This run uses the IHP SG13G2 PDK with a modified .lib file. The gates' delay, capacitance and power values were changed, so the results differ from those of the original IHP SG13G2. The other PDK files (.lef, .gds, wire RC) are unchanged.

[config.mk]
export PLATFORM = ihp-sg13g2
export DESIGN_NAME = uart_rx_os
export DESIGN_NICKNAME = d
export VERILOG_FILES = /design/src/rtl/uart_rx_os.sv
export SDC_FILE = /design/constraint.sdc
export NUM_CORES = 1
export LEC_CHECK = 0
export BUFFER_PORTS_ARGS = -buffer_cell sg13g2_buf_4
export CORE_AREA = 18 18 129 132
export CTS_CLUSTER_DIAMETER = 150
export DETAILED_ROUTE_END_ITERATION = 10
export DIE_AREA = 0 0 147 150
export GPL_ROUTABILITY_DRIVEN = 1
export LIB_FILES = /design/modified/sg13g2_stdcell_typ_1p20V_25C.lib
export PLACE_DENSITY = 0.46
export SYNTH_ARGS = -nofsm -noshare
export SYNTH_HDL_FRONTEND = slang
export SYNTH_SLANG_ARGS = --single-unit
[constraint.sdc]
create_clock -name sys_clk -period 1.8 [get_ports sys_clk]
set_input_delay 0.09 -clock sys_clk [delete_from_list [all_inputs] [get_ports sys_clk]]
set_output_delay 0.09 -clock sys_clk [all_outputs]
set_load 0.02 [all_outputs]
[src/rtl/uart_rx_os.sv]
// uart_rx_os: 16x-oversampling UART receiver (8N1, LSB first).
// Start-bit validation, 3-sample majority vote around mid-bit,
// framing-error and overrun reporting, valid/ready byte output.
//
// state     | meaning
// ----------+--------------------------------------------------------
// IDLE      | line idle, watching for a falling edge on rxd
// START     | validating the start bit at its mid-point
// DATA      | sampling the 8 data bits, LSB first
// STOP      | sampling the stop bit; completion or framing error
// WAIT_HIGH | after a framing error, holding off until the line is high
module uart_rx_os #(
    parameter int CLK_FREQ = 65_000_000,
    parameter int UART_BPS = 9600,
    parameter int OS_DIV   = CLK_FREQ / (UART_BPS * 16)
) (
    input  logic       sys_clk,
    input  logic       sys_rst,
    input  logic       uart_rxd,
    output logic [7:0] rx_data,
    output logic       rx_valid,
    input  logic       rx_ready,
    output logic       frame_err,
    output logic       overrun,
    output logic       busy
);

    localparam int CW = (OS_DIV > 1) ? $clog2(OS_DIV) : 1;
    localparam logic [CW-1:0] OS_LAST = CW'(OS_DIV - 1);

    typedef enum logic [2:0] {
        IDLE,
        START,
        DATA,
        STOP,
        WAIT_HIGH
    } state_t;

    state_t        state;
    logic          rxd_m;
    logic          rxd_s;
    logic          rxd_d;
    logic [CW-1:0] os_cnt;
    logic [3:0]    smp;
    logic [2:0]    bit_idx;
    logic [7:0]    shreg;
    logic          v7;
    logic          v8;

    logic os_tick;
    logic vote_tick;
    logic wrap_tick;
    logic vote;
    logic start_edge;

    assign os_tick    = (os_cnt == OS_LAST);
    assign vote_tick  = os_tick && (smp == 4'd9);
    assign wrap_tick  = os_tick && (smp == 4'd15);
    // Third sample is taken live on the sample-9 tick itself.
    assign vote       = (v7 & v8) | (v7 & rxd_s) | (v8 & rxd_s);
    assign start_edge = (state == IDLE) && rxd_d && !rxd_s;

    // Two-flop synchronizer plus one delay stage for falling-edge detection.
    always_ff @(posedge sys_clk or posedge sys_rst) begin
        if (sys_rst) begin
            rxd_m <= 1'b1;
            rxd_s <= 1'b1;
            rxd_d <= 1'b1;
        end else begin
            rxd_m <= uart_rxd;
            rxd_s <= rxd_m;
            rxd_d <= rxd_s;
        end
    end

    // Oversample tick and sample index, re-phased to the detected start edge.
    always_ff @(posedge sys_clk or posedge sys_rst) begin
        if (sys_rst) begin
            os_cnt <= '0;
            smp    <= 4'd0;
        end else if (start_edge) begin
            os_cnt <= '0;
            smp    <= 4'd0;
        end else if (os_tick) begin
            os_cnt <= '0;
            smp    <= smp + 4'd1;
        end else begin
            os_cnt <= os_cnt + 1'b1;
        end
    end

    // Capture the two early samples of the majority vote.
    always_ff @(posedge sys_clk or posedge sys_rst) begin
        if (sys_rst) begin
            v7 <= 1'b0;
            v8 <= 1'b0;
        end else if (os_tick) begin
            if (smp == 4'd7) v7 <= rxd_s;
            if (smp == 4'd8) v8 <= rxd_s;
        end
    end

    // Receive FSM with registered status outputs and the output byte register.
    always_ff @(posedge sys_clk or posedge sys_rst) begin
        if (sys_rst) begin
            state     <= IDLE;
            bit_idx   <= 3'd0;
            shreg     <= 8'h00;
            rx_data   <= 8'h00;
            rx_valid  <= 1'b0;
            frame_err <= 1'b0;
            overrun   <= 1'b0;
            busy      <= 1'b0;
        end else begin
            frame_err <= 1'b0;
            overrun   <= 1'b0;
            // A completion in the same cycle overrides this clear below.
            if (rx_valid && rx_ready) rx_valid <= 1'b0;

            case (state)
                IDLE: begin
                    if (start_edge) begin
                        state <= START;
                        busy  <= 1'b1;
                    end
                end
                START: begin
                    if (vote_tick && vote) begin
                        state <= IDLE;
                        busy  <= 1'b0;
                    end else if (wrap_tick) begin
                        state   <= DATA;
                        bit_idx <= 3'd0;
                    end
                end
                DATA: begin
                    if (vote_tick) shreg <= {vote, shreg[7:1]};
                    if (wrap_tick) begin
                        if (bit_idx == 3'd7) state <= STOP;
                        else bit_idx <= bit_idx + 3'd1;
                    end
                end
                STOP: begin
                    if (vote_tick) begin
                        if (vote) begin
                            state <= IDLE;
                            busy  <= 1'b0;
                            if (!rx_valid || rx_ready) begin
                                rx_data  <= shreg;
                                rx_valid <= 1'b1;
                            end else begin
                                overrun <= 1'b1;
                            end
                        end else begin
                            state     <= WAIT_HIGH;
                            frame_err <= 1'b1;
                        end
                    end
                end
                WAIT_HIGH: begin
                    if (rxd_s) begin
                        state <= IDLE;
                        busy  <= 1'b0;
                    end
                end
                default: begin
                    state <= IDLE;
                    busy  <= 1'b0;
                end
            endcase
        end
    end

endmodule

[ihp-sg13g2_excerpts/config.mk]
# Some lines of ihp-sg13g2/config.mk
# A value set with ?= is a default, which the design's own settings replace.
export DONT_USE_CELLS += \
sg13g2_lgcp_1 \
sg13g2_sighold \
sg13g2_slgcp_1 \
sg13g2_dfrbp_2
export IO_PLACER_V ?= Metal2
export IO_PLACER_H ?= Metal3
export CORE_MARGIN ?= 17.5
export PLACE_DENSITY ?= 0.65
export MIN_ROUTING_LAYER    ?= Metal2
export MAX_ROUTING_LAYER    ?= Metal5
[ihp-sg13g2_excerpts/tech.lef]
# Some lines of ihp-sg13g2/lef/sg13g2_tech.lef
LAYER Metal2
  TYPE ROUTING ;
  DIRECTION VERTICAL ;
  PITCH 0.48 ;
  WIDTH 0.20 ;
END Metal2
LAYER Metal3
  TYPE ROUTING ;
  DIRECTION HORIZONTAL ;
  PITCH 0.42 ;
  WIDTH 0.20 ;
END Metal3
LAYER Metal4
  TYPE ROUTING ;
  DIRECTION VERTICAL ;
  PITCH 0.48 ;
  WIDTH 0.20 ;
END Metal4
LAYER Metal5
  TYPE ROUTING ;
  DIRECTION HORIZONTAL ;
  PITCH 0.42 ;
  WIDTH 0.20 ;
END Metal5
# Some lines of ihp-sg13g2/lef/sg13g2_stdcell.lef
SITE CoreSite
  CLASS CORE ;
  SIZE 0.48 BY 3.78 ;
END CoreSite
[ihp-sg13g2_excerpts/setRC.tcl]
# Some lines of ihp-sg13g2/setRC.tcl
# Resistance in kohm and capacitance in pF, per um of wire. Final timing uses extracted values instead.
set_layer_rc -layer Metal2 -resistance 2.53519E-03 -capacitance 1.69121E-04
set_layer_rc -layer Metal3 -resistance 1.54329E-03 -capacitance 1.82832E-04
set_layer_rc -layer Metal4 -resistance 6.31424E-04 -capacitance 1.66454E-04
set_layer_rc -layer Metal5 -resistance 6.84051E-04 -capacitance 8.57431E-05
set_wire_rc -signal -resistance 2.07259E-03 -capacitance 1.73072E-04
set_wire_rc -clock -resistance 2.48603E-03 -capacitance 1.44812E-04
[ihp-sg13g2_excerpts/modified/cells.lib]
/* Modified .lib (not the original IHP SG13G2 values) */
/* An excerpt, not the whole library; the values are the modified ones that the flow read. It holds,
   for a selection of cell families, the type with the most total area after synthesis of the first
   run. It also covers part of the worst setup path after synthesis of the first run. Some of that
   path's arcs have their delay table, with only the index points near the path's slews and loads.
   Where several tables fit an arc's edges, the slowest sets its delay; tables that set no delay on
   this path are left out. The other tables are samples, cut to their first index points. Other
   cells, attributes and tables are omitted. */
/* /design/modified/sg13g2_stdcell_typ_1p20V_25C.lib (modified) */
library (sg13g2_stdcell_typ_1p20V_25C) {
  delay_model : table_lookup;
  capacitive_load_unit (1,pf);
  leakage_power_unit : "1pW";
  time_unit : "1ns";
  voltage_unit : "1V";
  nom_voltage : 1.2;
  power_lut_template (POWER_7x7ds1) {
    variable_1 : input_transition_time;
    variable_2 : total_output_net_capacitance;
  }
  lu_table_template (TIMING_DELAY_7x7ds1) {
    variable_1 : input_net_transition;
    variable_2 : total_output_net_capacitance;
  }
  power_lut_template (passive_POWER_7x1ds1) {
    variable_1 : input_transition_time;
  }
  cell (sg13g2_a21oi_1) {
    area : 9.072;
    cell_leakage_power : 159.123;
    pin (Y) {
      direction : "output";
      function : "!((A1*A2)+B1)";
      timing () {
        related_pin : "A1";
        timing_sense : negative_unate;
        timing_type : combinational;
        cell_rise (TIMING_DELAY_7x7ds1) {
          index_1 ("0.0186, 0.0966");
          index_2 ("0.001, 0.0234, 0.039");
          values ( \
            "0.0408119, 0.155472, 0.2338", \
            "0.0632036, 0.183711, 0.262409" \
          );
        }
      }
    }
    pin (A1) {
      direction : "input";
      capacitance : 0.0020796;
    }
    pin (A2) {
      direction : "input";
      capacitance : 0.00210415;
    }
    pin (B1) {
      direction : "input";
      capacitance : 0.00198602;
    }
  }
  cell (sg13g2_and3_1) {
    area : 12.7008;
    cell_leakage_power : 170.128;
    pin (X) {
      direction : "output";
      function : "(A*B*C)";
      timing () {
        related_pin : "A";
        timing_sense : positive_unate;
        timing_type : combinational;
        cell_rise (TIMING_DELAY_7x7ds1) {
          index_1 ("0.0186, 0.0966");
          index_2 ("0.001, 0.0234");
          values ( \
            "0.133952, 0.246607", \
            "0.181333, 0.294749" \
          );
        }
      }
    }
    pin (A) {
      direction : "input";
      capacitance : 0.00182572;
    }
    pin (B) {
      direction : "input";
      capacitance : 0.00181038;
    }
    pin (C) {
      direction : "input";
      capacitance : 0.00181619;
    }
  }
  cell (sg13g2_buf_1) {
    area : 7.2576;
    cell_leakage_power : 107.007;
    pin (X) {
      direction : "output";
      function : "A";
    }
    pin (A) {
      direction : "input";
      capacitance : 0.00149384;
    }
  }
  cell (sg13g2_buf_8) {
    area : 23.5872;
    pin (X) {
      direction : "output";
      function : "A";
      timing () {
        related_pin : "A";
        timing_sense : positive_unate;
        timing_type : combinational;
        cell_fall (TIMING_DELAY_7x7ds1) {
          index_1 ("0.0186, 0.0966");
          index_2 ("0.001, 0.1872");
          values ( \
            "0.06178, 0.126012", \
            "0.098194, 0.163612" \
          );
        }
      }
    }
    pin (A) {
      direction : "input";
      capacitance : 0.00565341;
    }
  }
  cell (sg13g2_dfrbpq_1) {
    area : 48.9888;
    cell_leakage_power : 428.833;
    pin (Q) {
      direction : "output";
      function : "IQ";
      timing () {
        related_pin : "CLK";
        timing_sense : non_unate;
        timing_type : rising_edge;
        cell_rise (TIMING_DELAY_7x7ds1) {
          index_1 ("0.0186, 0.0966, 0.174");
          index_2 ("0.001, 0.0234");
          values ( \
            "0.223526, 0.316825", \
            "0.277253, 0.371374", \
            "0.313959, 0.407907" \
          );
        }
      }
    }
    pin (CLK) {
      direction : "input";
      capacitance : 0.00229883;
      internal_power () {
        rise_power (passive_POWER_7x1ds1) {
          index_1 ("0.0186, 0.0966, 0.174");
          values ( \
            "0.0143608, 0.0138587, 0.013893" \
          );
        }
      }
    }
    pin (D) {
      direction : "input";
      capacitance : 0.00117828;
    }
    pin (RESET_B) {
      direction : "input";
      capacitance : 0.00422193;
    }
    ff (IQ,IQN) {
      clear : "RESET_B'";
      clocked_on : "CLK";
      next_state : "D";
    }
  }
  cell (sg13g2_inv_1) {
    area : 5.4432;
    cell_leakage_power : 89.4645;
    pin (Y) {
      direction : "output";
      function : "!(A)";
      timing () {
        related_pin : "A";
        timing_sense : negative_unate;
        timing_type : combinational;
        cell_rise (TIMING_DELAY_7x7ds1) {
          index_1 ("0.0186, 0.0966");
          index_2 ("0.001, 0.0234");
          values ( \
            "0.0310527, 0.128194", \
            "0.0601484, 0.192342" \
          );
        }
      }
    }
    pin (A) {
      direction : "input";
      capacitance : 0.00220794;
    }
  }
  cell (sg13g2_mux2_1) {
    area : 18.144;
    cell_leakage_power : 330.094;
    pin (X) {
      direction : "output";
      function : "(!S*A0)+(S*A1)";
      timing () {
        related_pin : "S";
        timing_sense : negative_unate;
        timing_type : combinational;
        when : "(A0 * !A1)";
        cell_rise (TIMING_DELAY_7x7ds1) {
          index_1 ("0.0186, 0.0966");
          index_2 ("0.001, 0.0234");
          values ( \
            "0.11094, 0.177412", \
            "0.142908, 0.209481" \
          );
        }
      }
      internal_power () {
        related_pin : "S";
        rise_power (POWER_7x7ds1) {
          index_1 ("0.0186, 0.0966");
          index_2 ("0.001, 0.0234, 0.039");
          values ( \
            "0.0137059, 0.0142806, 0.0143222", \
            "0.013568, 0.0141136, 0.0142017" \
          );
        }
      }
    }
    pin (A0) {
      direction : "input";
      capacitance : 0.00239127;
    }
    pin (A1) {
      direction : "input";
      capacitance : 0.00248076;
    }
    pin (S) {
      direction : "input";
      capacitance : 0.00434327;
    }
  }
  cell (sg13g2_nand3_1) {
    area : 9.072;
    pin (Y) {
      direction : "output";
      function : "!(A*B*C)";
      timing () {
        related_pin : "B";
        timing_sense : negative_unate;
        timing_type : combinational;
        cell_fall (TIMING_DELAY_7x7ds1) {
          index_1 ("0.3294, 0.6408");
          index_2 ("0.001, 0.0234");
          values ( \
            "0.132692, 0.342465", \
            "0.168229, 0.439215" \
          );
        }
      }
    }
    pin (A) {
      direction : "input";
      capacitance : 0.00273578;
    }
    pin (B) {
      direction : "input";
      capacitance : 0.00285902;
    }
    pin (C) {
      direction : "input";
      capacitance : 0.00283021;
    }
  }
  cell (sg13g2_nand4_1) {
    area : 10.8864;
    cell_leakage_power : 76.0046;
    pin (Y) {
      direction : "output";
      function : "!(A*B*C*D)";
      timing () {
        related_pin : "B";
        timing_sense : negative_unate;
        timing_type : combinational;
        cell_fall (TIMING_DELAY_7x7ds1) {
          index_1 ("0.0966, 0.174");
          index_2 ("0.001, 0.0234");
          values ( \
            "0.107786, 0.31216", \
            "0.128245, 0.34587" \
          );
        }
      }
    }
    pin (A) {
      direction : "input";
      capacitance : 0.00272748;
    }
    pin (B) {
      direction : "input";
      capacitance : 0.00285982;
    }
    pin (C) {
      direction : "input";
      capacitance : 0.00287762;
    }
    pin (D) {
      direction : "input";
      capacitance : 0.00284937;
    }
  }
  cell (sg13g2_nor2_1) {
    area : 7.2576;
    cell_leakage_power : 83.7527;
    pin (Y) {
      direction : "output";
      function : "!(A+B)";
      internal_power () {
        related_pin : "B";
        rise_power (POWER_7x7ds1) {
          index_1 ("0.0186, 0.0966");
          index_2 ("0.001, 0.0234");
          values ( \
            "0.00276967, 0.00328771", \
            "0.00266624, 0.00297364" \
          );
        }
      }
    }
    pin (A) {
      direction : "input";
      capacitance : 0.00212848;
    }
    pin (B) {
      direction : "input";
      capacitance : 0.00204334;
    }
  }
  cell (sg13g2_nor4_2) {
    area : 21.7728;
    pin (Y) {
      direction : "output";
      function : "!(A+B+C+D)";
      timing () {
        related_pin : "C";
        timing_sense : negative_unate;
        timing_type : combinational;
        cell_rise (TIMING_DELAY_7x7ds1) {
          index_1 ("0.0966, 0.174");
          index_2 ("0.001, 0.0468, 0.078");
          values ( \
            "0.152018, 0.51827, 0.76247", \
            "0.173026, 0.55033, 0.794846" \
          );
        }
      }
    }
    pin (A) {
      direction : "input";
      capacitance : 0.00403122;
    }
    pin (B) {
      direction : "input";
      capacitance : 0.00400201;
    }
    pin (C) {
      direction : "input";
      capacitance : 0.00397044;
    }
    pin (D) {
      direction : "input";
      capacitance : 0.00387378;
    }
  }
  cell (sg13g2_o21ai_1) {
    area : 9.072;
    cell_leakage_power : 176.03;
    pin (Y) {
      direction : "output";
      function : "!((A1+A2)*B1)";
      timing () {
        related_pin : "A1";
        timing_sense : negative_unate;
        timing_type : combinational;
        cell_rise (TIMING_DELAY_7x7ds1) {
          index_1 ("0.0186, 0.0966");
          index_2 ("0.001, 0.0234, 0.039");
          values ( \
            "0.100262, 0.33544, 0.496476", \
            "0.143022, 0.384048, 0.545508" \
          );
        }
      }
    }
    pin (A1) {
      direction : "input";
      capacitance : 0.0023938;
    }
    pin (A2) {
      direction : "input";
      capacitance : 0.00237183;
    }
    pin (B1) {
      direction : "input";
      capacitance : 0.00227884;
    }
  }
  cell (sg13g2_or2_1) {
    area : 9.072;
    pin (X) {
      direction : "output";
      function : "(A+B)";
      timing () {
        related_pin : "B";
        timing_sense : positive_unate;
        timing_type : combinational;
        cell_fall (TIMING_DELAY_7x7ds1) {
          index_1 ("0.0186, 0.0966, 0.174, 0.3294");
          index_2 ("0.001, 0.0234");
          values ( \
            "0.116122, 0.203573", \
            "0.159269, 0.247888", \
            "0.189871, 0.280535", \
            "0.234511, 0.329252" \
          );
        }
      }
    }
    pin (A) {
      direction : "input";
      capacitance : 0.00219719;
    }
    pin (B) {
      direction : "input";
      capacitance : 0.00204444;
    }
  }
  cell (sg13g2_or2_2) {
    area : 10.8864;
    cell_leakage_power : 302.614;
    pin (X) {
      direction : "output";
      function : "(A+B)";
    }
    pin (A) {
      direction : "input";
      capacitance : 0.00218592;
    }
    pin (B) {
      direction : "input";
      capacitance : 0.00203243;
    }
  }
  cell (sg13g2_xor2_1) {
    area : 14.5152;
    cell_leakage_power : 277.226;
    pin (X) {
      direction : "output";
      function : "(A^B)";
      timing () {
        related_pin : "A";
        timing_sense : non_unate;
        timing_type : combinational;
        cell_rise (TIMING_DELAY_7x7ds1) {
          index_1 ("0.0186, 0.0966, 0.174");
          index_2 ("0.001, 0.0234, 0.039");
          values ( \
            "0.0669479, 0.21736, 0.320378", \
            "0.0995671, 0.255094, 0.358447", \
            "0.119529, 0.286858, 0.391076" \
          );
        }
      }
    }
    pin (A) {
      direction : "input";
      capacitance : 0.00413659;
    }
    pin (B) {
      direction : "input";
      capacitance : 0.00369764;
    }
  }
}
Results with the modified .lib:
=== Word-level counts from Yosys, hierarchy flattened ===
Cells that the tools add are included.

* Register bits: 44
* Bits of input ports: 4
* Output and inout bits: 12
* Word-level logic and storage cells: 100

* Add/subtract/negate cells: 3
* Equality and inequality tests: 21
* Muxes and demuxes: 36
* Bitwise logic cells: 6
* Reduce and logical (&&, ||, !) cells: 19

{| class="wikitable"
|+ Operators by type and width
! operator !! number
|-
| $mux W3 || 12
|-
| $ne A2 B2 Y1 const B || 10
|-
| $mux W9 || 2
|-
| $mux W1 || 17
|-
| $pmux W3 S5 || 1
|-
| $eq A4 B4 Y1 const B || 3
|-
| $reduce_and A6 Y1 || 2
|-
| $add A9 B1 Y9 const B || 1
|-
| $eq A9 B9 Y1 const B || 1
|-
| $mux W4 || 2
|-
| $eq A3 B2 Y1 const B || 2
|-
| $eq A3 B3 Y1 const B || 2
|-
| $logic_and A1 B1 Y1 || 6
|-
| $pmux W3 S2 || 1
|-
| $reduce_and A2 Y1 || 3
|-
| $pmux W1 S5 || 1
|-
| $reduce_and A5 Y1 || 1
|-
| $add A4 B1 Y4 const B || 1
|-
| $eq A4 B3 Y1 const B || 1
|-
| $reduce_and A4 Y1 || 1
|-
| $reduce_bool A2 Y1 || 2
|-
| $add A3 B1 Y3 const B || 1
|-
| $and A1 B1 Y1 || 3
|-
| $eq A3 B1 Y1 const B || 1
|-
| other kinds (6) || 8
|}

=== Depth between registers and ports, before layout ===
Gate-level depths: netlist of the first run.

* Word-level depth: 6
* Depth in mapped cells: 7
* Mapped depth without buffers: 5

=== Least setup slack after synthesis of the first run ===
No wires, ideal clock.

* Path kind: register -> register
* Start point: reg os_cnt[1]
* End point: reg shreg[1]
* Setup time: 0.168 ns
* Data arrival time: 1.411 ns
* Data required time: 1.632 ns
* Slack: 0.221 ns
* Cell stages (with the launch flop): 7
* Buffers on the path: 1
* Period minus slack after synthesis: 1.579 ns
* Cell sequence: dfrbpq_1 nand4_1 nor4_2 nand3_1 or2_1 buf_8 mux2_1

* Longest elaborated chain between the ends: 3

{| class="wikitable"
|+ Ends and longest elaborated chain
! element !! line !! source
|-
| start: declaration || 43 || <nowiki>logic [CW-1:0] os_cnt;</nowiki>
|-
| start signal: assignment || 88 || <nowiki>os_cnt <= os_cnt + 1'b1;</nowiki>
|-
| $eq A9 B9 Y1 || 56 || <nowiki>assign os_tick = (os_cnt == OS_LAST);</nowiki>
|-
| $logic_and A1 B1 Y1 || 57 || <nowiki>assign vote_tick = os_tick && (smp == 4'd9);</nowiki>
|-
| $reduce_and A2 Y1 (no line) || - ||
|-
| end signal: assignment || 137 || <nowiki>if (vote_tick) shreg <= {vote, shreg[7:1]};</nowiki>
|-
| end: declaration || 46 || <nowiki>logic [7:0] shreg;</nowiki>
|}

Every way passes these cells.
A chain may end at the register's enable or synchronous reset.

=== Worst setup path after layout of the first run ===
* Start point: reg os_cnt[1]
* End point: reg shreg[6]

Same word-level chain as after synthesis.

=== Use of the excerpt's cells after synthesis of the first run ===
{| class="wikitable"
|+ Cells by type
! cell !! number !! total area (sq um)
|-
| dfrbpq_1 || 44 || 2155.5
|-
| mux2_1 || 17 || 308.4
|-
| nor2_1 || 17 || 123.4
|-
| o21ai_1 || 11 || 99.8
|-
| nand4_1 || 8 || 87.1
|-
| xor2_1 || 6 || 87.1
|-
| nand3_1 || 8 || 72.6
|-
| inv_1 || 13 || 70.8
|-
| a21oi_1 || 5 || 45.4
|-
| or2_2 || 3 || 32.7
|-
| buf_1 || 4 || 29.0
|-
| or2_1 || 3 || 27.2
|-
| buf_8 || 1 || 23.6
|-
| nor4_2 || 1 || 21.8
|-
| and3_1 || 1 || 12.7
|-
| other types (12) || 41 || 408.2
|-
| total || 183 || 3605.2
|}

=== Cell delays on the worst setup path before layout of the first run ===
No wires, ideal clock.

* Path kind: register -> register
* Clock arrival at the launching flip-flop: 0.0000 ns

{| class="wikitable"
|+ Arcs
! cell !! arc !! edges !! input transition (ns) !! fanout !! load capacitance (pF) !! arc delay (ns) !! output arrival (ns)
|-
| dfrbpq_1 || CLK to Q || rise to rise || 0.0000 || 5 || 0.0155 || 0.2709 || 0.2709
|-
| nand4_1 || B to Y || rise to fall || 0.1040 || 2 || 0.0059 || 0.1551 || 0.4260
|-
| nor4_2 || C to Y || fall to rise || 0.1218 || 8 || 0.0262 || 0.3628 || 0.7887
|-
| nand3_1 || B to Y || rise to fall || 0.3719 || 4 || 0.0091 || 0.2161 || 1.0048
|-
| or2_1 || B to X || fall to fall || 0.1574 || 1 || 0.0056 || 0.2016 || 1.2064
|-
| buf_8 || A to X || fall to fall || 0.0526 || 8 || 0.0344 || 0.0893 || 1.2957
|-
| mux2_1 || S to X || fall to rise || 0.0289 || 1 || 0.0012 || 0.1156 || 1.4114
|}

* Data arrival time: 1.4114 ns
* Data required time: 1.6319 ns
* Slack: 0.2206 ns

Results with the modified .lib:
==> impl_results.md, run 1 <==
* Switching pwr at 292.4 uW
* Storage cell area at 2156 um^2
* Rel. slew slack at 0.8746
* Slowest cell on crit path: dfrbpq_1
* Pwr dens at 609.4 nW/um^2
* CTS tree: built
* Well tap count at 0
* Simple-gate share of the synthesized area at 0.1852
* Final Hold Vio Count at 0
* Port bufs at 15
* Min-Delay Path Class: primary input to register
* Max-slew violations at 0
* Post_cts resized at 0
* Area Overhead vs Synth at 13.89%
* Clock network power share at 0.197
* DIE WIDTH at 147 um
* Bufs on Longest Clock Path at 2
* ANT cells at 0
* Busiest metal layer after global routing: Metal2
* GR Overflow Total at 0
* DRT antenna net count at 0
* RR Endpoint: shreg[6]$_DFFE_PP0P_
* Die area at 22,050 um^2
* Register bit total from synthesis at 44
* Switching share of power at 0.1169
* CP cell instances: nand4_1 -> nor4_2 -> buf_2 -> nand3_1 -> or2_1 -> mux2_1
* Routing usage on Metal2 at 0.08923
* Worst path bufs/invs at 1
* Clock latency at the later pin of the worst-skew pair at 0.21 ns
* Mux contribution to synthesized area at 0.08556
* DR vias at 1,323
* TritonCTS sink count at 44
* Nets at 227
* Period minus WS final at 1.580 ns
* Setup crit end: shreg[6]$_DFFE_PP0P_
* Largest net degree at the start of global routing at 9
* Setup Skew at 0.004258 ns
* CP Launch Point: os_cnt[1]$_DFF_PP0_
* CP Class: register to register
* Status: completed
* Share of cells above drive strength 1 at 0.1511
* Setup violators final at 0
* Cell family with most CP delay: simple AND/OR/NAND/NOR gates
* Pins over their fanout limit at 0
* Core area at 12,100 um^2
* Gpl congestion at 0.4449
* FMAX at 633.1 MHz
* Critical Path AT at 1.63 ns
* TNS Setup at 0 ns
* Cells after Synth at 183
* Pre-antenna DRT Iters at 4
* Syn avg cell area at 19.70 um^2
* Clock root buffer: buf_4
* Unrepaired setup endpoints after global routing: false
* Worst hold start: rx_ready
* Mapped Area at 3605 um^2
* Worst vdd ir at 4.445 mV
* Metal3 Usage GRT at 0.06104
* Period utilization at 0.8776
* Vias in the first global route at 1,404
* Multi-input combinational cell area at 1317 um^2
* Xor/xnor share of the synthesized area at 0.04429
* Total Wirelength at 5366 um
* Sequential share of power at 0.749
* Levels on crit path at 6
* Critical Path RT at 1.85 ns
* Syn Nets at 187
* Commonest register cell after synthesis: dfrbpq_1
* CP Max Fanout at 8
* First DRT Iteration DRCs at 79
* Startpoint types: register
* Total CTS buffers at 9
* DRC Markers at 0
* Reg clk slew, reported paths at 0.04 ns
* Starting Density at 0.2979
* Largest family of logic cells by synthesized area: simple AND/OR/NAND/NOR gates
* Dpl hpwl at 3997 um
* Fin cells at 225
* Yosys warns at 1
* Flop-to-flop setup slack at 0.22 ns
* DP Cell Count at 210
* Max-Cap Viols at 0
* Drt wl/cell at 23.85 um
* Post-DR vias/cell at 5.880
* # rows at 29
* H-tree depth at 3
* # IOs at 16
* LEAKAGE at 502.0 nW
* Worst r2r src: os_cnt[1]$_DFF_PP0_
* Crit end category: register
* Share of the synthesized area in compound gates (AO/OA/AOI/OAI) at 0.05032
* Internal at 2.209 mW
* Metal4 GRT Util at 0.001505
* Chip Height at 150 um
* Gate power share at 0.054
* Synth unique cells at 27
* First-pass GRT wire length at 8719 um
* Worst-margin pin slew at 0.3144 ns
* Sequential element share of the synthesized area at 0.5979
* Initial antenna violation count at 0
* Tot GR Track Use at 0.03700
* Number of fillers in the final layout at 771
* Layout Utilization at 0.3393
* R2R cell count at 6
* Max incr delay on CP at 0.32 ns
[routing by layer]
layer | share of wire | wire length [um] | vias to the layer above
Metal5 | 0 | 0 | -
Metal4 | 0.025 | 135 | 0
Metal3 | 0.48 | 2550 | 24
Metal2 | 0.50 | 2679 | 559
Metal1 | - | - | 740
[worst min path at each step]
stage,end,cells after the start
2_1_floorplan,rxd_m$_DFF_PP1_,1
3_3_place_gp,rxd_m$_DFF_PP1_,2
3_5_place_dp,rxd_m$_DFF_PP1_,2
4_1_cts,rxd_m$_DFF_PP1_,2
5_1_grt,overrun$_DFF_PP0_,3
6_report,overrun$_DFF_PP0_,3
[synth_stat cells (6+ instances only)]
library cell  count  area, um^2
mux2_1           17       308.4
inv_1            13       70.76
dfrbpq_1         44        2156
nor2b_1           6       54.43
nand4_1           8       87.09
nor3_1            7       63.50
o21ai_1          11       99.79
xor2_1            6       87.09
nand3_1           8       72.58
nor2_1           17       123.4
nand2_1           8       58.06
[per-stage QoR]
stage | total power [mW] | worst slack [ns] | instance area [um^2] | hold WS [ns]
after floorplan | 1.995 | 0.2206 | 3605 | 0.1646
after global placement | 2.027 | 0.2051 | 3892 | 0.2401
after detailed placement | 2.029 | 0.1480 | 3892 | 0.2388
after CTS | 2.519 | 0.1283 | 4081 | 0.008288
after global routing | 2.587 | 0.05764 | 4106 | 0.1508
final | 2.502 | 0.2204 | 4106 | 0.1353
[worst min-delay path: stages]
cell and delay, ns:
buf_4 0.06, nand2b_1 0.08, nor3_1 0.06
[cells by family after synthesis]
logic type	after synthesis
DFF	44
and+or+nand+nor	73
xor gates and xnor gates	11
buffers and inverters	19
AOI/OAI and AO/OA	19
muxes	17
[flip-flops by register name (all words and copies together), names as in the netlist]
name       count
os_cnt         9
rx_data        8
overrun        1
v7             1
rxd_m          1
rxd_d          1
state          3
shreg          8
busy           1
v8             1
rx_valid       1
frame_err      1
smp            4
rxd_s          1
bit_idx        3
[cells in the final DEF (no fill, tap or decap), types with 6 or more instances in the layout]
cell	n
buf_4	28
nand4_1	8
dfrbpq_1	44
mux2_1	17
o21ai_1	11
nand3_1	8
nor2_1	17
xor2_1	6
nor2b_1	6
buf_1	18
inv_1	13
nor3_1	7
nand2_1	8
[final cells by class]
cell class / count / share of cell area
flip-flops and latches: 44 / 0.5250
multi-input cells: 120 / 0.3208
repair buffers: 35 / 0.09103
clock buffers: 13 / 0.04596
inverters: 13 / 0.01723
[power groups by stage]
stage | clock network (mW) | registers [mW] | logic [mW]
3_5_place_dp | 0 | 1.90 | 0.133
3_3_place_gp | 0 | 1.89 | 0.133
4_1_cts | 0.510 | 1.87 | 0.135
2_1_floorplan | 0 | 1.88 | 0.114
5_1_grt | 0.555 | 1.88 | 0.155
6_report | 0.494 | 1.87 | 0.134
[what timing repair did]
| item | CTS | global route |
|---|---|---|
| hold endpoints to repair | 0 | 1 |
| setup endpoints to repair | 0 | 16 |
| hold buffers | 0 | 1 |
| setup buffers | 0 | 1 |
Power figures use the tool's default switching activity.
==> run 2: changes to the inputs <==
- clock period: 1.8 -> 2 ns (I/O delays scaled with it)
Results with the modified .lib:
==> impl_results.md, run 2 (synthesis gave the netlist of run 1 again) <==
* Worst-margin pin slew at 0.3314 ns (+0.01700 ns)
* Routing usage on Metal2 at 0.09890 (+0.009675)
* Reg clk slew, reported paths at 0.04 ns (about the same)
* DRC Markers at 0 (unchanged)
* DIE WIDTH at 147 um (unchanged)
* H-tree depth at 3 (unchanged)
* First DRT Iteration DRCs at 106 (+34%)
* ANT cells at 0 (unchanged)
* DRT antenna net count at 0 (unchanged)
* CP Class: register to register
* Clock root buffer: buf_4
* Total Wirelength at 5353 um (-0.24%)
* Core area at 12,100 um^2 (unchanged)
* Rel. slew slack at 0.8678 (-0.006779)
* Port bufs at 15 (unchanged)
* CTS tree: built
* FMAX at 608.3 MHz (-3.9%)
* CP Max Fanout at 8 (unchanged)
* Setup bufs post-CTS at 0 (unchanged)
* Worst vdd ir at 3.358 mV (-24%)
* Flop-to-flop setup slack at 0.36 ns (+0.14 ns)
* Drt wl/cell at 24.44 um (+2.5%)
* Layout Utilization at 0.3348 (-0.004497)
* First-pass GRT wire length at 9367 um (+7.4%)
* Metal3 Usage GRT at 0.06024 (-0.0007968)
* Worst path bufs/invs at 2 (+1)
* Final Hold Vio Count at 0 (unchanged)
* Area Overhead vs Synth at 12.38%
* CP most frequent cell: nor3_1
* Critical Path AT at 1.69 ns (+0.06 ns)
* Critical Path RT at 2.04 ns (+0.19 ns)
* Busiest metal layer after global routing: Metal2
* Clock latency at the later pin of the worst-skew pair at 0.21 ns (about the same)
* Metal3 routed WL at 2582 um (+1.3%)
* Max-Cap Viols at 0 (unchanged)
* Max incr delay on CP at 0.29 ns (-0.03 ns)
* Gpl congestion at 0.4449 (unchanged)
* Most frequent cells in the layout: 44 x dfrbpq_1, 28 x buf_4, 17 x mux2_1, 17 x nor2_1, 14 x buf_1
* Cell family with most CP delay: simple AND/OR/NAND/NOR gates
* Gate power share at 0.052 (-0.002)
* Clock network power share at 0.197 (about the same)
* Bufs on Longest Clock Path at 2 (unchanged)
* Chip Height at 150 um (unchanged)
* DR vias at 1,339 (+1.2%)
* Pins over their fanout limit at 0 (unchanged)
* Hold Path Depth at 2 (-1)
* Switching share of power at 0.1159 (-0.001003)
* Nets at 221 (-2.6%)
* Sequential share of power at 0.751 (+0.002)
* Max-slew violations at 0 (unchanged)
* Tot GR Track Use at 0.03851 (+0.001517)
* Max reg flops at 9 (unchanged)
* Total CTS buffers at 9 (unchanged)
* Startpoint types: register
* CP Launch Point: smp[3]$_DFFE_PP0P_
* Post_cts resized at 0 (unchanged)
* Setup Skew at 0.005456 ns (+0.001198 ns)
* Dpl hpwl at 3974 um (-0.59%)
* Period minus WS final at 1.644 ns (+0.06432 ns)
* Metal4 GRT Util at 0 (-0.001505)
* Switching pwr at 260.4 uW (-11%)
* Period utilization at 0.8220 (-0.05560)
* Worst hold endpoint: rxd_m$_DFF_PP1_
* Top Registers: os_cnt: 9 flops, rx_data: 8 flops, shreg: 8 flops
* TritonCTS sink count at 44 (unchanged)
* Top reg by flops: os_cnt
* Slowest cell on crit path: dfrbpq_1
* Post-DR vias/cell at 6.114 (+4.0%)
* R2R cell count at 6 (unchanged)
* Worst r2r src: smp[3]$_DFFE_PP0P_
* Unrepaired setup endpoints after global routing: false
* Well tap count at 0 (unchanged)
* Worst hold start: uart_rxd
* GR Overflow Total at 0 (unchanged)
* Die area at 22,050 um^2 (unchanged)
* Pwr dens at 554.7 nW/um^2 (-9.0%)
* # rows at 29 (unchanged)
* CP cell instances: inv_1 -> nor3_1 -> nand4_1 -> nor3_1 -> buf_1 -> mux2_1
* Starting Density at 0.2979 (unchanged)
* Hold-fix buffers, CTS at 0 (unchanged)
* Metal4 WL at 15 um (-89%)
* Largest net degree at the start of global routing at 9 (unchanged)
* Min-Delay Path Class: primary input to register
* Vias in the first global route at 1,456 (+3.7%)
* Metal2 WL at 2756 um (+2.9%)
* # IOs at 16 (unchanged)
* Initial antenna violation count at 0 (unchanged)
* Design Power at 2.247 mW (-10%)
* Commonest non-fill, non-tap cell in the layout: dfrbpq_1
* TNS Setup at 0 ns (unchanged)
* Crit end category: register
* RR Endpoint: rx_data[5]$_DFFE_PP0P_
* Share of cells above drive strength 1 at 0.1507 (-0.0004262)
* LEAKAGE at 502.5 nW (+0.10%)
* Pre-antenna DRT Iters at 4 (unchanged)
* Internal at 1.986 mW (-10%)
* Setup violators final at 0 (unchanged)
* Status: completed
[run 2: worst max path at each step]
stage | slack (ns) | endpoint | cells after the start
2_1_floorplan | 0.42 | shreg[1]$_DFFE_PP0P_ | 6
3_3_place_gp | 0.37 | rx_data[5]$_DFFE_PP0P_ | 6
3_5_place_dp | 0.37 | rx_data[5]$_DFFE_PP0P_ | 6
4_1_cts | 0.35 | rx_data[5]$_DFFE_PP0P_ | 6
5_1_grt | 0.15 | shreg[4]$_DFFE_PP0P_ | 6
6_report | 0.36 | rx_data[5]$_DFFE_PP0P_ | 6
[run 2: per-layer routing]
layer   up-vias  share of wire
Metal3        6           0.48
Metal5        -              0
Metal2      611           0.51
Metal4        0         0.0028
Metal1      722              -
[run 2: stage by stage]
| stage | hold WS, ns | area [um^2] | std cells | setup slack, ns |
|---|---|---|---|---|
| 2_1_floorplan | 0.1746 | 3605 | 183 | 0.4206 |
| 3_3_place_gp | 0.2505 | 3863 | 206 | 0.3720 |
| 3_5_place_dp | 0.2512 | 3863 | 206 | 0.3691 |
| 4_1_cts | 0.01955 | 4052 | 219 | 0.3481 |
| 5_1_grt | 0.01853 | 4052 | 219 | 0.1497 |
| 6_report | 0.02783 | 4052 | 219 | 0.3561 |
[run 2: area by class of cell]
class | count | area, um^2
fill | 783 | 8050
sequential | 44 | 2156
multi-input combinational | 120 | 1317
timing repair buffer | 29 | 319.3
clock buffer | 13 | 188.7
inverter | 13 | 70.76
[run 2: worst register-to-register path, stage delays in order, from the launching register on]
cell	delay, ns
dfrbpq_1	0.29
inv_1	0.08
nor3_1	0.27
nand4_1	0.26
nor3_1	0.17
buf_1	0.21
mux2_1	0.20
[run 2: power groups by stage]
stage / Clock [mW] / Sequential, mW / Combinational [mW]
2_1_floorplan: 0 / 1.69 / 0.103
3_3_place_gp: 0 / 1.70 / 0.119
3_5_place_dp: 0 / 1.71 / 0.118
4_1_cts: 0.458 / 1.69 / 0.120
5_1_grt: 0.493 / 1.69 / 0.138
6_report: 0.444 / 1.69 / 0.117
==> run 3: changes to the inputs <==
- PLACE_DENSITY: 0.46 -> 0.48
- clock period: 2 -> 1.5 ns (I/O delays scaled with it)
Results with the modified .lib:
==> impl_results.md, run 3 (synthesis gave the netlist of run 1 again) <==
* Status: completed
* Hold Path Depth at 3 (+1)
* Layout Utilization at 0.3550 (+0.02024)
* Dpl hpwl at 4014 um (+1.0%)
* DRC Markers at 0 (unchanged)
* Bufs on Longest Clock Path at 2 (unchanged)
* CP Class: register to register
* Die area at 22,050 um^2 (unchanged)
* Critical Path RT at 1.55 ns (-0.49 ns)
* Top reg by flops: os_cnt
* Reg clk slew, reported paths at 0.04 ns (about the same)
* Max-Cap Viols at 0 (unchanged)
* GR Overflow Total at 0 (unchanged)
* Total Wirelength at 5474 um (+2.3%)
* Storage cell area at 2157 um^2 (about the same)
* Core area at 12,100 um^2 (unchanged)
* Period minus WS final at 1.424 ns (-0.2198 ns)
* CP Max Fanout at 5 (-3)
* # rows at 29 (unchanged)
* Design Power at 3.043 mW (+35%)
* First DRT Iteration DRCs at 40 (-62%)
* First-pass GRT wire length at 8985 um (-4.1%)
* Pins over their fanout limit at 0 (unchanged)
* Max-slew violations at 0 (unchanged)
* Number of fillers in the final layout at 763 (-2.6%)
* Crit end category: register
* H-tree depth at 3 (unchanged)
* Startpoint types: register
* Pre-antenna DRT Iters at 4 (unchanged)
* Most frequent cells in the layout: 43 x dfrbpq_1, 29 x buf_4, 29 x buf_1
* Critical Path AT at 1.47 ns (-0.22 ns)
* Nets at 245 (+11%)
* Max reg flops at 9 (unchanged)
* DRT antenna net count at 0 (unchanged)
* Area Overhead vs Synth at 19.17%
* CTS tree: built
* Drt wl/cell at 22.53 um (-7.8%)
* Port bufs at 15 (unchanged)
* # IOs at 16 (unchanged)
* Commonest non-fill, non-tap cell in the layout: dfrbpq_1
* Setup Skew at 0.004603 ns (-0.0008530 ns)
* Clock root buffer: buf_4
* Vias in the first global route at 1,466 (+0.69%)
* Setup violators final at 0 (unchanged)
* DIE WIDTH at 147 um (unchanged)
* ANT cells at 0 (unchanged)
* Final Hold Vio Count at 0 (unchanged)
* Starting Density at 0.2979 (unchanged)
* TritonCTS sink count at 44 (unchanged)
* Gpl congestion at 0.4455 (+0.13%)
* DR vias at 1,363 (+1.8%)
* Post-DR vias/cell at 5.609 (-8.3%)
* Rel. slew slack at 0.9081 (+0.04030)
* LEAKAGE at 493.7 nW (-1.8%)
* Tot GR Track Use at 0.03769 (-0.0008273)
* Worst-margin pin slew at 0.2304 ns (-0.1010 ns)
* Initial antenna violation count at 0 (unchanged)
* Top Registers: os_cnt: 9 flops, rx_data: 8 flops, shreg: 8 flops
* Total CTS buffers at 9 (unchanged)
* R2R cell count at 7 (+1)
* FMAX at 702.2 MHz (+15%)
* Clock latency at the later pin of the worst-skew pair at 0.21 ns (about the same)
* Well tap count at 0 (unchanged)
* Pwr dens at 708.2 nW/um^2 (+28%)
* Share of cells above drive strength 1 at 0.1852 (+0.03450)
* Worst vdd ir at 4.009 mV (+19%)
* Largest net degree at the start of global routing at 9 (unchanged)
* Unrepaired setup endpoints after global routing: true
* Multi-input combinational cell area at 1343 um^2 (+1.9%)
* Min-Delay Path Class: primary input to register
* Period utilization at 0.9494 (+0.1274)
* Chip Height at 150 um (unchanged)
run 3: cell types whose count changed in the layout (fill, tap and decap cells not counted):
cell           previous run  this run
dlygate4sd3_1             0         1
nor4_1                    3         2
buf_4                    28        29
dfrbpq_1                 44        43
nor3_2                    0         2
buf_2                     0         6
nor4_2                    1         2
buf_8                     0         1
nor3_1                    7         5
dfrbpq_2                  0         1
buf_1                    14        29
run 3: timing repair:
item / 4_1_cts / 5_1_grt
resized for setup: 0 / 9
endpoints found under the setup margin: 2 / 20
cloned: 0 / 0
setup buffers: 1 / 3
hold endpoints to repair: 1 / 0
hold buffers: 1 / 0
pin swaps: 0 / 4
run 3: per-stage QoR:
step	area (um^2)	hold slack, ns	std cells	worst slack [ns]	setup TNS [ns]
after floorplan	3627	0.1496	183	-0.06593	-0.6125
after global placement	4017	0.2275	225	0.03302	0
after detailed placement	4017	0.2269	225	0.02485	0
after CTS	4229	0.1054	240	0.02534	0
after global routing	4297	0.1114	243	-0.02134	-0.09134
final	4297	0.1127	243	0.07592	0
run 3: area by class of cell:
type / instances / share of cell area
clock buffer: 13 / 0.04392
sequential: 44 / 0.5021
multi-input combinational: 120 / 0.3125
inverter: 13 / 0.01647
timing repair buffer: 53 / 0.1250
run 3: where the power goes:
part | switching, mW | total [mW] | internal (mW)
combinational | 0.0932 | 0.212 | 0.119
clock | 0.241 | 0.598 | 0.356
sequential | 0.0293 | 2.23 | 2.20
total | 0.364 | 3.04 | 2.68
run 3: worst paths after layout:
path                                     start                      to  slack [ns]
setup / recovery           os_cnt[4]$_DFF_PP0_          v7$_DFFE_PP0P_        0.08
min in group asynchronous              sys_rst       overrun$_DFF_PP0_        0.33
hold reg to reg                rxd_m$_DFF_PP1_         rxd_s$_DFF_PP1_        0.28
max in group asynchronous              sys_rst  rx_data[4]$_DFFE_PP0P_        0.79
setup reg to reg           os_cnt[4]$_DFF_PP0_          v7$_DFFE_PP0P_        0.08
hold / removal                        rx_ready       overrun$_DFF_PP0_        0.11
run 3: routing by layer:
layer	track usage	vias to the layer above	routed length (um)
Metal5	0	-	0
Metal4	0	0	49
Metal3	0.05817	7	2373
Metal2	0.09783	579	3051
Metal1	-	777	-
run 3: worst max-delay path, stage by stage (launching register included):
cell      delay [ns]
dfrbpq_2        0.27
or2_2           0.18
nor4_2          0.17
buf_2           0.13
nand2_2         0.06
buf_2           0.09
or3_1           0.21
mux2_1          0.14
